## config.mk

```make
export PLATFORM = ihp-sg13g2
export DESIGN_NAME = tag_uart_framer_flat
export DESIGN_NICKNAME = d
export VERILOG_FILES = /design/src/rtl/tag_uart_framer_pkg.sv /design/src/rtl/tag_uart_framer_if.sv /design/src/rtl/tag_uart_framer_mux.sv /design/src/rtl/tag_uart_framer.sv /design/src/flat_wrapper.sv
export SDC_FILE = /design/constraint.sdc
export NUM_CORES = 1
export LEC_CHECK = 0
export ABC_AREA = 1
export BUFFER_PORTS_ARGS = -buffer_cell sg13g2_buf_2
export CORE_UTILIZATION = 50
export DETAILED_ROUTE_END_ITERATION = 10
export PLACE_DENSITY = 0.73
export SLEW_MARGIN = 10
export SYNTH_ARGS = -nofsm -noshare
export SYNTH_HDL_FRONTEND = slang
export SYNTH_SLANG_ARGS = --single-unit
```

## constraint.sdc

```tcl
create_clock -name i_Clock -period 1.2 [get_ports i_Clock]
set_input_delay 0.18 -clock i_Clock [delete_from_list [all_inputs] [get_ports i_Clock]]
set_output_delay 0.18 -clock i_Clock [all_outputs]
set_load 0.01 [all_outputs]
```

## src/rtl/tag_uart_framer_pkg.sv

```systemverilog
// Shared types and helpers for the RFID tag-to-UART framer.
// Holds the FSM state encoding, the ASCII constants and hex-digit conversion.
package tag_uart_pkg;

  typedef enum logic [1:0] {
    IDLE = 2'd0,
    ARM  = 2'd1,
    WAIT = 2'd2,
    DONE = 2'd3
  } state_e;

  localparam logic [7:0] ASCII_CR = 8'h0D;
  localparam logic [7:0] ASCII_LF = 8'h0A;

  // Uppercase hex digit: 0-9 -> '0'-'9', 10-15 -> 'A'-'F'.
  function automatic logic [7:0] nibble_to_ascii(input logic [3:0] nib);
    logic [7:0] r;
    if (nib < 4'd10) begin
      r = {4'h3, nib};
    end else begin
      r = 8'h37 + {4'h0, nib};
    end
    return r;
  endfunction

endpackage

```

## src/rtl/tag_uart_framer_if.sv

```systemverilog
// Byte handshake between the framer and the 8N1 UART transmitter.
// Signal names follow the framer's point of view.
interface tag_uart_framer_if;
  logic       o_Tx_DV;
  logic [7:0] o_Tx_Byte;
  logic       i_Tx_Active;
  logic       i_Tx_Done;

  modport master (output o_Tx_DV, output o_Tx_Byte, input i_Tx_Active, input i_Tx_Done);
  modport slave  (input o_Tx_DV, input o_Tx_Byte, output i_Tx_Active, output i_Tx_Done);
endinterface

```

## src/rtl/tag_uart_framer_mux.sv

```systemverilog
// Combinational frame-byte selector: header, hex ID (MSB nibble first),
// optional hex checksum, then CR LF.
module tag_frame_mux
  import tag_uart_pkg::*;
#(
  parameter int         ID_BYTES      = 5,
  parameter int         SEND_CHECKSUM = 1,
  parameter logic [7:0] HEADER_CHAR   = 8'h24,
  parameter int         IDX_W         = 4
) (
  input  logic [8*ID_BYTES-1:0] id_i,
  input  logic [7:0]            csum_i,
  input  logic [IDX_W-1:0]      idx_i,
  output logic [7:0]            byte_o
);

  localparam int NIB_LAST = 2 * ID_BYTES;
  localparam int CS_HI    = NIB_LAST + 1;
  localparam int CR_POS   = NIB_LAST + 1 + 2 * SEND_CHECKSUM;

  logic [31:0]            idx_s;
  logic [8*ID_BYTES-1:0]  shifted_s;

  // Index k in 1..NIB_LAST picks the k-th nibble counted from the MSB end.
  always_comb begin
    idx_s     = 32'(idx_i);
    shifted_s = id_i >> (32'd4 * (NIB_LAST - idx_s));
    if (idx_s == 32'd0) begin
      byte_o = HEADER_CHAR;
    end else if (idx_s <= NIB_LAST) begin
      byte_o = nibble_to_ascii(shifted_s[3:0]);
    end else if ((SEND_CHECKSUM != 0) && (idx_s == CS_HI)) begin
      byte_o = nibble_to_ascii(csum_i[7:4]);
    end else if ((SEND_CHECKSUM != 0) && (idx_s == CS_HI + 1)) begin
      byte_o = nibble_to_ascii(csum_i[3:0]);
    end else if (idx_s == CR_POS) begin
      byte_o = ASCII_CR;
    end else if (idx_s == CR_POS + 1) begin
      byte_o = ASCII_LF;
    end else begin
      byte_o = 8'h00;
    end
  end

endmodule

```

## src/rtl/tag_uart_framer.sv

```systemverilog
// Serialises a captured RFID tag ID into an ASCII frame for the UART
// transmitter, with a one-deep pending slot for tags arriving mid-frame.
module tag_uart_framer
  import tag_uart_pkg::*;
#(
  parameter int         ID_BYTES      = 5,
  parameter logic [7:0] HEADER_CHAR   = 8'h24,
  parameter int         SEND_CHECKSUM = 1
) (
  input  logic                  i_Clock,
  input  logic                  i_Reset,
  input  logic                  i_Tag_Valid,
  input  logic [8*ID_BYTES-1:0] i_Tag_Id,
  tag_uart_framer_if.master     tx,
  output logic                  o_Busy,
  output logic                  o_Overrun
);

  localparam int FRAME_LEN = 1 + 2 * ID_BYTES + 2 * SEND_CHECKSUM + 2;
  localparam int IDX_W     = $clog2(FRAME_LEN);
  localparam logic [IDX_W-1:0] LAST_IDX = IDX_W'(FRAME_LEN - 1);

  function automatic logic [7:0] id_xor(input logic [8*ID_BYTES-1:0] id);
    logic [7:0] acc;
    acc = 8'h00;
    for (int b = 0; b < ID_BYTES; b++) begin
      acc = acc ^ id[8*b +: 8];
    end
    return acc;
  endfunction

  state_e                state_q, state_d;
  logic [IDX_W-1:0]      idx_q, idx_d;
  logic [8*ID_BYTES-1:0] id_q, id_d;
  logic [7:0]            csum_q, csum_d;
  logic                  pend_valid_q, pend_valid_d;
  logic [8*ID_BYTES-1:0] pend_id_q, pend_id_d;
  logic                  dv_q, dv_d;
  logic [7:0]            byte_q, byte_d;
  logic                  busy_q, busy_d;
  logic                  overrun_q, overrun_d;
  logic [7:0]            mux_byte_s;

  tag_frame_mux #(
    .ID_BYTES      (ID_BYTES),
    .SEND_CHECKSUM (SEND_CHECKSUM),
    .HEADER_CHAR   (HEADER_CHAR),
    .IDX_W         (IDX_W)
  ) u_mux (
    .id_i   (id_q),
    .csum_i (csum_q),
    .idx_i  (idx_q),
    .byte_o (mux_byte_s)
  );

  always_ff @(posedge i_Clock) begin
    if (i_Reset) begin
      state_q      <= IDLE;
      idx_q        <= {IDX_W{1'b0}};
      id_q         <= {(8*ID_BYTES){1'b0}};
      csum_q       <= 8'h00;
      pend_valid_q <= 1'b0;
      pend_id_q    <= {(8*ID_BYTES){1'b0}};
      dv_q         <= 1'b0;
      byte_q       <= 8'h00;
      busy_q       <= 1'b0;
      overrun_q    <= 1'b0;
    end else begin
      state_q      <= state_d;
      idx_q        <= idx_d;
      id_q         <= id_d;
      csum_q       <= csum_d;
      pend_valid_q <= pend_valid_d;
      pend_id_q    <= pend_id_d;
      dv_q         <= dv_d;
      byte_q       <= byte_d;
      busy_q       <= busy_d;
      overrun_q    <= overrun_d;
    end
  end

  always_comb begin
    state_d      = state_q;
    idx_d        = idx_q;
    id_d         = id_q;
    csum_d       = csum_q;
    pend_valid_d = pend_valid_q;
    pend_id_d    = pend_id_q;
    dv_d         = 1'b0;
    byte_d       = byte_q;
    busy_d       = busy_q;
    overrun_d    = 1'b0;

    // Mid-frame tags land in the slot; newest wins and overwriting flags overrun.
    if (i_Tag_Valid && ((state_q == ARM) || (state_q == WAIT))) begin
      pend_id_d    = i_Tag_Id;
      pend_valid_d = 1'b1;
      overrun_d    = pend_valid_q;
    end else begin
      pend_valid_d = pend_valid_q;
    end

    case (state_q)
      IDLE: begin
        if (i_Tag_Valid) begin
          id_d    = i_Tag_Id;
          csum_d  = id_xor(i_Tag_Id);
          idx_d   = {IDX_W{1'b0}};
          busy_d  = 1'b1;
          state_d = ARM;
        end else begin
          busy_d  = 1'b0;
        end
      end
      ARM: begin
        if (!tx.i_Tx_Active && !tx.i_Tx_Done) begin
          byte_d  = mux_byte_s;
          dv_d    = 1'b1;
          state_d = WAIT;
        end else begin
          state_d = ARM;
        end
      end
      WAIT: begin
        if (tx.i_Tx_Done && (idx_q == LAST_IDX)) begin
          state_d = DONE;
        end else if (tx.i_Tx_Done) begin
          idx_d   = idx_q + IDX_W'(1);
          state_d = ARM;
        end else begin
          state_d = WAIT;
        end
      end
      DONE: begin
        // A tag in this cycle never overruns: it refills the slot or starts directly.
        if (pend_valid_q) begin
          id_d         = pend_id_q;
          csum_d       = id_xor(pend_id_q);
          idx_d        = {IDX_W{1'b0}};
          state_d      = ARM;
          if (i_Tag_Valid) begin
            pend_id_d    = i_Tag_Id;
            pend_valid_d = 1'b1;
          end else begin
            pend_valid_d = 1'b0;
          end
        end else if (i_Tag_Valid) begin
          id_d    = i_Tag_Id;
          csum_d  = id_xor(i_Tag_Id);
          idx_d   = {IDX_W{1'b0}};
          state_d = ARM;
        end else begin
          busy_d  = 1'b0;
          state_d = IDLE;
        end
      end
      default: begin
        busy_d  = 1'b0;
        state_d = IDLE;
      end
    endcase
  end

  assign tx.o_Tx_DV   = dv_q;
  assign tx.o_Tx_Byte = byte_q;
  assign o_Busy       = busy_q;
  assign o_Overrun    = overrun_q;

endmodule

```

## src/flat_wrapper.sv

```systemverilog
// flat-port wrapper written by rule: the top's interface ports become plain ports
module tag_uart_framer_flat import tag_uart_pkg::*;
#(
  parameter int         ID_BYTES      = 5,
  parameter logic [7:0] HEADER_CHAR   = 8'h24,
  parameter int         SEND_CHECKSUM = 1
)
  (i_Clock, i_Reset, i_Tag_Valid, i_Tag_Id, o_Busy, o_Overrun, tx_o_Tx_DV, tx_o_Tx_Byte, tx_i_Tx_Active, tx_i_Tx_Done);
  tag_uart_framer_if tx_i ();
  input  logic i_Clock;
  input  logic i_Reset;
  input  logic i_Tag_Valid;
  input  logic [8*ID_BYTES-1:0] i_Tag_Id;
  output logic o_Busy;
  output logic o_Overrun;
  output wire logic [$bits(tx_i.o_Tx_DV)-1:0] tx_o_Tx_DV;
  output wire logic [$bits(tx_i.o_Tx_Byte)-1:0] tx_o_Tx_Byte;
  input wire logic [$bits(tx_i.i_Tx_Active)-1:0] tx_i_Tx_Active;
  input wire logic [$bits(tx_i.i_Tx_Done)-1:0] tx_i_Tx_Done;
  assign tx_o_Tx_DV = tx_i.o_Tx_DV;
  assign tx_o_Tx_Byte = tx_i.o_Tx_Byte;
  assign tx_i.i_Tx_Active = tx_i_Tx_Active;
  assign tx_i.i_Tx_Done = tx_i_Tx_Done;
  tag_uart_framer #(.ID_BYTES(ID_BYTES), .HEADER_CHAR(HEADER_CHAR), .SEND_CHECKSUM(SEND_CHECKSUM)) u_core (.i_Clock(i_Clock), .i_Reset(i_Reset), .i_Tag_Valid(i_Tag_Valid), .i_Tag_Id(i_Tag_Id), .tx(tx_i), .o_Busy(o_Busy), .o_Overrun(o_Overrun));
endmodule
```

==> out/results.ini, run 1 <==
[synth]
synth_ff_type=dfrbpq_1
yosysWarnings=1
netlist_area_mm2=0.0115
synth-compound-area-share=0.180
yosys.area_share.simple=0.215
synth.area.mux_share=0
ys_ff_latch=105
synth_cells=796
synth_cell_types=31
yosysSeqAreaShare=0.449
synth_comb_area_leader=simple AND/OR/NAND/NOR gates
avgSynthCellArea_um2=14.4
synthXorXnorAreaFrac=0.0735

[finish]
multi_input_area_mm2=0.00565
final_area_mm2=0.0156
nFillCells=1050
drive_gt1_frac=0.209
area_growth_pct=35.8
final_cell_mix=111 x o21ai_1, 105 x buf_1, 105 x tiehi
nets=1139
layout_commonest_cell=o21ai_1
regArea_mm2=0.00515
antenna_cells=0

[place]
post-place-ws_ns=-0.0820
dpl_cell_area_mm2=0.0136
port_buffers=54
dp_hpwl_mm=20.3
gp_congestion=0.534

[drt]
drc=0
dr.pass1.iters=5
metal3_length_mm=11.4
num_vias=6294
wl_metal4_mm=1.48
vias_per_cell=5.69
ant_nets=0
wl_mm=26.8
drt_iter0_markers=386
wl_metal2_mm=13.9
wl_per_cell_um=24.2
maxUsedRoutingLayer=Metal5

[sta]
maxSlewViolCount=0
layout_setup_ws_ns=-0.186
holdWs_ns=0.0778
tightest_slew_ns=0.217
relSlewSlack=0.914
timing.fmax_ghz=0.721
finalHoldViolations=0
finalClockSkew_ns=0.00254
drv_fanout=1
setup_viol=11
fin_setup_tns_ns=-1.23
rsz0062_at_grt=yes
min_period_ns=1.39
finalCritPeriodShare=1.16

[clock_network]
cts_tree=done
clkSinkCount=105
htreeDepth=4
clock_latency_ns=0.30
cts.reportedPaths.clkPinSlew_ns=0.03
cts_hold_buf=0
cts.path.max_buffers=2
cts_made_buffers=17
cts-root-buf=buf_8

[worst_setup_path]
cp_cell_sequence=buf_1 -> nor2_2 -> buf_8 -> nand2_1 -> nand2_1 -> nor3_1 -> nor2_2 -> nor2_2 -> nand4_1 -> nor2_1 -> nor2b_1 -> a21oi_2
crit_path_top_delay_cell=dfrbpq_2
cp_max_fo=8
worstSetupPathType=flip-flop to flip-flop
crit_path_start_kind=flip-flop
cp_common_cell=nor2_2
end_kind=flip-flop
worstPathArrival_ns=1.56
max_stage_delay_ns=0.21
critPathRequiredTime_ns=1.38

[power]
p_leak_nw=527
peakVddDrop_uv=23200
powerDensity_mw_per_mm2=619

[global_routing]
grt_usage=0.101
grt_max_degree=17
antenna_found_initial=0
grt-ovfl-total=0
grt_pass1_vias=6097
grt_pass1_wl_mm=39.6

[floorplan]
ios=56
die_w_um=186
die_h_um=186
tapCellCount=0
start_util=0.515
row_count=39
core_area_mm2=0.0222
die_area_mm2=0.0347

[status]
violations=fanout limit, setup timing
status=finished with violations

[min_path]
hp-class=input pin to flip-flop

[flow_run]
drv_cap=0

-- repair_timing --
action                     CTS  global route
setup buffers                9            24
resized for setup            9           114
pin swaps                    9            44
setup endpoints to repair   30            89
-- final cells by class --
class                           count  share of cell area
Tie cell                          106              0.0495
Multi-Input combinational cell    560               0.363
Clock inverter                      7             0.00245
Clock buffer                       25              0.0519
Timing Repair Buffer              229               0.174
Sequential cell                   105               0.331
Inverter                           75              0.0280
-- through the flow --
step | instances | power [W] | utilization
final | 1107 | 0.00962 | 0.700
after floorplan | 900 | 0.00585 | -
after global placement | 1048 | 0.00628 | 0.614
after detailed placement | 1048 | 0.00631 | 0.614
after global routing | 1107 | 0.00995 | 0.700
after CTS | 1088 | 0.00947 | 0.656
-- where the power goes --
group	switching (W)	internal [W]	total [W]
Combinational	0.000678	0.000600	0.00128
Clock	0.00105	0.00209	0.00314
Sequential	0.000124	0.00508	0.00520
-- cell usage after synthesis (all sizes together), types with 2 or more instances --
master / instances / area [um2]
a21oi: 93 / 860
nor2b: 9 / 85.3
nand3: 25 / 227
and3: 34 / 432
nor2: 92 / 697
xnor2: 36 / 523
dfrbpq: 105 / 5140
o21ai: 111 / 1010
buf: 54 / 510
inv: 75 / 426
a22oi: 11 / 119
nand2b: 4 / 36.3
xor2: 22 / 319
nor4: 2 / 21.8
nand2: 67 / 512
nand4: 2 / 21.8
nor3: 47 / 426
a221oi: 4 / 58.1
-- flip-flops by register name (all words and copies together), names as in the netlist --
name,cells
u_core.csum_q,8
u_core.id_q,40
u_core.idx_q,4
u_core.o_Busy,1
u_core.o_Overrun,1
u_core.pend_id_q,40
u_core.pend_valid_q,1
u_core.state_q,2
u_core.tx.o_Tx_Byte,7
u_core.tx.o_Tx_DV,1
-- layer usage --
layer	global-route usage	vias up
Metal3	0.161	221
Metal2	0.247	2808
Metal5	0	-
Metal4	0.00708	6
Metal1	-	3259
-- logic make-up after synthesis --
| kind of cell | Yosys count |
|---|---|
| AO/OA/AOI/OAI | 220 |
| XOR/XNOR | 58 |
| buffers and inverters | 129 |
| flip-flops | 105 |
| other | 2 |
| AND/OR/NAND/NOR | 282 |
-- worst max-delay path: cells and delay by family (launching register included) --
kind	cells	cell delay (ns)
flops	1	0.21
compound gates	1	0.05
simple gates	9	0.81
buf+inv	2	0.19
-- path summary, 6_finish.rpt --
check	from	end	slack [ns]	cells past startpoint
worst max-delay path	u_core.idx_q[1]	u_core.tx.o_Tx_Byte[1]	-0.19	12
worst min-delay path	i_Reset	u_core.idx_q[2]	0.08	2
worst max register to register	u_core.idx_q[1]	u_core.tx.o_Tx_Byte[1]	-0.19	12
worst min register to register	u_core.o_Busy	u_core.o_Busy	0.30	2
(Power assumes the default switching activity.)
==> run 2: changes to the inputs <==
--- a/config.mk
+++ b/config.mk
@@ -10,6 +10,7 @@
 export CORE_UTILIZATION = 50
 export DETAILED_ROUTE_END_ITERATION = 10
 export PLACE_DENSITY = 0.73
+export REMOVE_ABC_BUFFERS = 1
 export SLEW_MARGIN = 10
 export SYNTH_ARGS = -nofsm -noshare
 export SYNTH_HDL_FRONTEND = slang
==> out/results.ini, run 2 (synthesis results as in run 1) <==
[status]
status=finished with violations
violations=fanout limit, setup timing

[sta]
fin_setup_tns_ns=-0.463
rsz0062_at_grt=yes
timing.fmax_ghz=0.771
setup_viol=8
relSlewSlack=0.923
min_period_ns=1.30
finalHoldViolations=0
finalCritPeriodShare=1.08
layout_setup_ws_ns=-0.0968
tightest_slew_ns=0.194
finalClockSkew_ns=0.00961
drv_fanout=1
holdWs_ns=0.0763
maxSlewViolCount=0

[global_routing]
grt-ovfl-total=0
grt_max_degree=17
grt_pass1_vias=6038
grt_pass1_wl_mm=36.0
antenna_found_initial=0
grt_usage=0.0893

[drt]
wl_mm=23.7
num_vias=5970
drt_iter0_markers=234
drc=0
dr.pass1.iters=4
wl_metal2_mm=12.7
metal3_length_mm=10.5
ant_nets=0
wl_metal4_um=535
vias_per_cell=5.46
wl_per_cell_um=21.7

[clock_network]
clkSinkCount=105
cts-root-buf=buf_8
cts.reportedPaths.clkPinSlew_ns=0.03
htreeDepth=4
cts_tree=done
clock_latency_ns=0.30
cts.path.max_buffers=2
cts_made_buffers=17
cts_hold_buf=0

[worst_setup_path]
crit_path_start_kind=flip-flop
end_kind=flip-flop
worstPathArrival_ns=1.48
crit_path_top_delay_cell=dfrbpq_2
reg2reg_depth=15
cp-startpoint=u_core.idx_q[0]
max_stage_delay_ns=0.20
ff2ff_setup_slack_ns=-0.1
r2r_end=u_core.tx.o_Tx_Byte[4]
worstSetupPathType=flip-flop to flip-flop
cp_common_cell=nand2_2
critPathRequiredTime_ns=1.38
cp_max_fo=4
cp_cell_sequence=buf_2 -> buf_2 -> nand3_1 -> nand2_1 -> nor2_1 -> nand2_1 -> nand2_1 -> nor2_2 -> nor2_2 -> nand2_2 -> nand2_2 -> nand2_2 -> nand2_2 -> nand3_1 -> a21oi_2
cp-endpoint=u_core.tx.o_Tx_Byte[4]
reg2reg_from=u_core.idx_q[0]

[place]
port_buffers=54
dpl_cell_area_mm2=0.0135
dp_hpwl_mm=18.1
gp_congestion=0.483

[finish]
layout_commonest_cell=o21ai_1
nets=1133
final_util=0.689
antenna_cells=0
final_cell_mix=111 x o21ai_1, 105 x tiehi, 101 x dfrbpq_1
final_area_mm2=0.0153
reg.largest.list=u_core.id_q (40), u_core.pend_id_q (40), u_core.csum_q (8)
area_growth_pct=33.6
drive_gt1_frac=0.200

[power]
p_clk_frac=0.322
power_frac_seq=0.552
switching_share=0.189
combinationalPowerShare=0.126
p_leak_nw=538
p_int_w=0.00765
powerDensity_mw_per_mm2=617
peakVddDrop_uv=13300
power.switching_w=0.00178

[flow_run]
drv_cap=0

[floorplan]
die_w_um=186
tapCellCount=0
ios=56
start_util=0.515
die_area_mm2=0.0347
die_h_um=186
row_count=39
core_area_mm2=0.0222

[min_path]
hp-class=input pin to flip-flop

-- run 2: cell types whose count changed in the layout (fill, tap and decap cells not counted), sizes merged --
cell  before  now
buf      254  240
-- run 2: how the worst min path moves through the flow --
stage          cells after the start  slack (ns)                endpoint                  from
3_5_place_dp                       2        0.29    u_core.pend_id_q[39]  u_core.pend_id_q[39]
2_1_floorplan                      1        0.23  u_core.tx.o_Tx_Byte[4]               i_Reset
4_1_cts                            3        0.05         u_core.id_q[36]          i_Tag_Id[36]
6_report                           2        0.08         u_core.id_q[38]               i_Reset
3_3_place_gp                       2        0.30    u_core.pend_id_q[39]  u_core.pend_id_q[39]
5_1_grt                            3        0.05         u_core.id_q[36]          i_Tag_Id[36]
-- run 2: metal layers --
| layer | share of wire | up-vias | track usage |
|---|---|---|---|
| Metal5 | 0 | - | 0 |
| Metal4 | 0.023 | 0 | 0 |
| Metal3 | 0.44 | 85 | 0.150 |
| Metal2 | 0.53 | 2657 | 0.213 |
| Metal1 | - | 3228 | - |
-- run 2: power groups by stage --
stage	combinational, W	clock [W]	sequential, W
6_report	0.00119	0.00304	0.00521
5_1_grt	0.00131	0.00321	0.00523
4_1_cts	0.00101	0.00309	0.00521
3_5_place_dp	0.000992	0	0.00525
3_3_place_gp	0.000973	0	0.00524
2_1_floorplan	0.000621	0	0.00521
-- run 2: through the flow --
| stage | setup slack (ns) | cells | total power (W) |
|---|---|---|---|
| after global placement | -0.0492 | 1046 | 0.00622 |
| after global routing | -0.180 | 1093 | 0.00975 |
| final | -0.0968 | 1093 | 0.00944 |
| after detailed placement | -0.166 | 1047 | 0.00624 |
| after CTS | -0.0459 | 1082 | 0.00931 |
| after floorplan | -1.75 | 846 | 0.00583 |
-- run 2: timing repair --
action,CTS,global route
setup buffers,11,17
pin swaps,10,41
gates cloned,0,0
setup endpoints to repair,27,99
resized for setup,15,119
-- run 2: worst max-delay path: cells and delay by family (launching register included) --
kind	cells	cell delay, ns
DFF	1	0.20
AOI/OAI and AO/OA	1	0.07
and+or+nand+nor	12	0.75
buffers and inverters	2	0.16
-- run 2: area by class of cell --
type                    instances  area (um2)
fillers                      1073        6910
multi-input cells             560        5590
flip-flops and latches        105        5150
repair buffers                223        2570
tie cells                     106         769
clock buffers                  17         749
inverters                      75         439
clock inverters                 7        38.1
==> run 3: changes to the inputs <==
--- a/config.mk
+++ b/config.mk
@@ -5,7 +5,7 @@
 export SDC_FILE = /design/constraint.sdc
 export NUM_CORES = 1
 export LEC_CHECK = 0
-export ABC_AREA = 1
+export ABC_CLOCK_PERIOD_IN_PS = 1200
 export BUFFER_PORTS_ARGS = -buffer_cell sg13g2_buf_2
 export CORE_UTILIZATION = 50
 export DETAILED_ROUTE_END_ITERATION = 10
==> out/results.ini, run 3 <==
[synth]
synth_common_cells=144 x nand2_1, 138 x a21oi_1, 105 x dfrbpq_1
yosysSeqAreaShare=0.443
synth_cell_types=36
synth_top_area_share=0.443
synth_cells=781
yosysWarnings=1
netlist_area_mm2=0.0116
synth_most_common_cell=nand2_1
synth_ff_type=dfrbpq_1
avgSynthCellArea_um2=14.9
synthTopCellsByArea=dfrbpq_1 44%, a21oi_1 11%, nand2_1 9.0%
yosys.area.top_type=dfrbpq_1
ys_ff_latch=105

[worst_setup_path]
crit_path_start_kind=flip-flop
critical_path_buf_inv_count=3
cp_max_fo=7
max_stage_delay_ns=0.20
path_delay_family=compound AO/OA/AOI/OAI gates
worstPathArrival_ns=1.54
end_kind=flip-flop
crit_path_top_delay_cell=dfrbpq_2
cp_cell_sequence=buf_8 -> buf_2 -> nor2b_2 -> a21oi_2 -> a221oi_1 -> a221oi_1 -> buf_1 -> a221oi_1 -> a21oi_1
cp_common_cell=a221oi_1
worstSetupPathType=flip-flop to flip-flop
critPathRequiredTime_ns=1.38

[place]
dpl_cell_area_mm2=0.0138
gp_congestion=0.520
port_buffers=54
dp_hpwl_mm=18.5

[power]
combinationalPowerShare=0.101
p_int_w=0.00738
peakVddDrop_uv=19500
p_leak_nw=546
powerDensity_mw_per_mm2=598
power_frac_seq=0.560
switching_share=0.180
power.switching_w=0.00162
p_clk_frac=0.340

[finish]
drive_gt1_frac=0.172
area_growth_pct=29.6
nFillCells=1146
final_cell_mix=142 x nand2_1, 125 x a21oi_1, 105 x tiehi
reg.largest.list=u_core.id_q (40), u_core.pend_id_q (40), u_core.csum_q (8)
final_area_mm2=0.0151
layout_commonest_cell=nand2_1
nets=1109
antenna_cells=0

[global_routing]
grt_max_degree=17
grt_pass1_vias=6094
grt_pass1_wl_mm=37.8
grt_usage=0.0913
grt-ovfl-total=0
antenna_found_initial=0

[sta]
min_period_ns=1.35
finalHoldViolations=0
finalCritPeriodShare=1.13
tightest_slew_ns=0.268
finalClockSkew_ns=0.00934
maxSlewViolCount=0
fin_setup_tns_ns=-0.761
drv_fanout=1
setup_viol=8
rsz0062_at_grt=yes
layout_setup_ws_ns=-0.153
timing.fmax_ghz=0.739
relSlewSlack=0.893

[floorplan]
row_count=39
die_h_um=187
core_area_mm2=0.0224
die_w_um=187
start_util=0.519
tapCellCount=0
ios=56
die_area_mm2=0.0351

[drt]
metal3_length_mm=10.7
num_vias=6022
drc=0
maxUsedRoutingLayer=Metal5
ant_nets=0
wl_metal2_mm=12.7
dr.pass1.iters=5
wl_metal4_um=807
wl_mm=24.2
vias_per_cell=5.63
drt_iter0_markers=345
wl_per_cell_um=22.6

[clock_network]
cts_hold_buf=0
clkSinkCount=105
clock_latency_ns=0.31
cts_made_buffers=17
cts-root-buf=buf_8
cts.reportedPaths.clkPinSlew_ns=0.03
cts_tree=done
htreeDepth=4
cts.path.max_buffers=2

[min_path]
hp-class=input pin to flip-flop

[flow_run]
drv_cap=0

[status]
violations=fanout limit, setup timing
status=finished with violations

[run 3: tightest hold or removal path: cells and delay by family]
family | cells | cell delay, ns
AND/OR/NAND/NOR | 1 | 0.04
AO/OA/AOI/OAI | 1 | 0.05
buffers and inverters | 1 | 0.07
[run 3: path summary, 6_finish.rpt]
| path | startpoint | end | slack (ns) | depth (start not counted) |
|---|---|---|---|---|
| hold / removal | i_Tag_Id[38] | u_core.pend_id_q[38] | 0.06 | 3 |
| hold reg to reg | u_core.tx.o_Tx_Byte[4] | u_core.tx.o_Tx_Byte[4] | 0.30 | 2 |
| setup / recovery | u_core.idx_q[1] | u_core.tx.o_Tx_Byte[5] | -0.15 | 9 |
| setup reg to reg | u_core.idx_q[1] | u_core.tx.o_Tx_Byte[5] | -0.15 | 9 |
[run 3: area by class of cell]
type | instances | area, um2 | share of cell area
sequential | 105 | 5150 | 0.342
clock buffer | 17 | 749 | 0.0498
inverter | 19 | 109 | 0.00723
clock inverter | 7 | 38.1 | 0.00253
timing repair buffer | 220 | 2350 | 0.156
tie | 106 | 769 | 0.0511
multi-input combinational | 595 | 5880 | 0.390
[run 3: power by group through the flow]
stage                     sequential [W]  clock, W  combinational (W)
after floorplan                  0.00506         0           0.000481
after global placement           0.00508         0           0.000844
after detailed placement         0.00508         0           0.000857
after CTS                        0.00503   0.00311           0.000867
after global routing             0.00505   0.00323            0.00100
final                            0.00504   0.00306           0.000905
[run 3: logic make-up after synthesis]
| group | synth area share |
|---|---|
| compound gates | 0.176 |
| other cells | 0.00125 |
| flops | 0.443 |
| buf+inv | 0.0608 |
| xor+xnor | 0.0825 |
| simple gates | 0.209 |
| mux | 0.0270 |
[run 3: per-stage QoR]
stage | power [W] | instances | setup WS, ns | hold WS (ns) | utilization
final | 0.00900 | 1069 | -0.153 | 0.0629 | 0.673
after global routing | 0.00928 | 1069 | -0.208 | 0.0299 | 0.673
after CTS | 0.00901 | 1061 | -0.0497 | 0.0396 | 0.657
after detailed placement | 0.00594 | 1028 | -0.151 | 0.291 | 0.615
after global placement | 0.00592 | 1027 | -0.119 | 0.279 | 0.615
after floorplan | 0.00554 | 825 | -1.46 | 0.233 | -
[run 3: repair_timing]
action,CTS,global route
setup buffers,9,10
resized for setup,17,55
endpoints found under the setup margin,27,69
pin swaps,14,23
hold endpoints to repair,0,0
[run 3: routing by layer]
layer / GRT usage / vias up
Metal4: 0.000628 / 3
Metal1: - / 3202
Metal5: 0 / -
Metal3: 0.149 / 158
Metal2: 0.224 / 2659
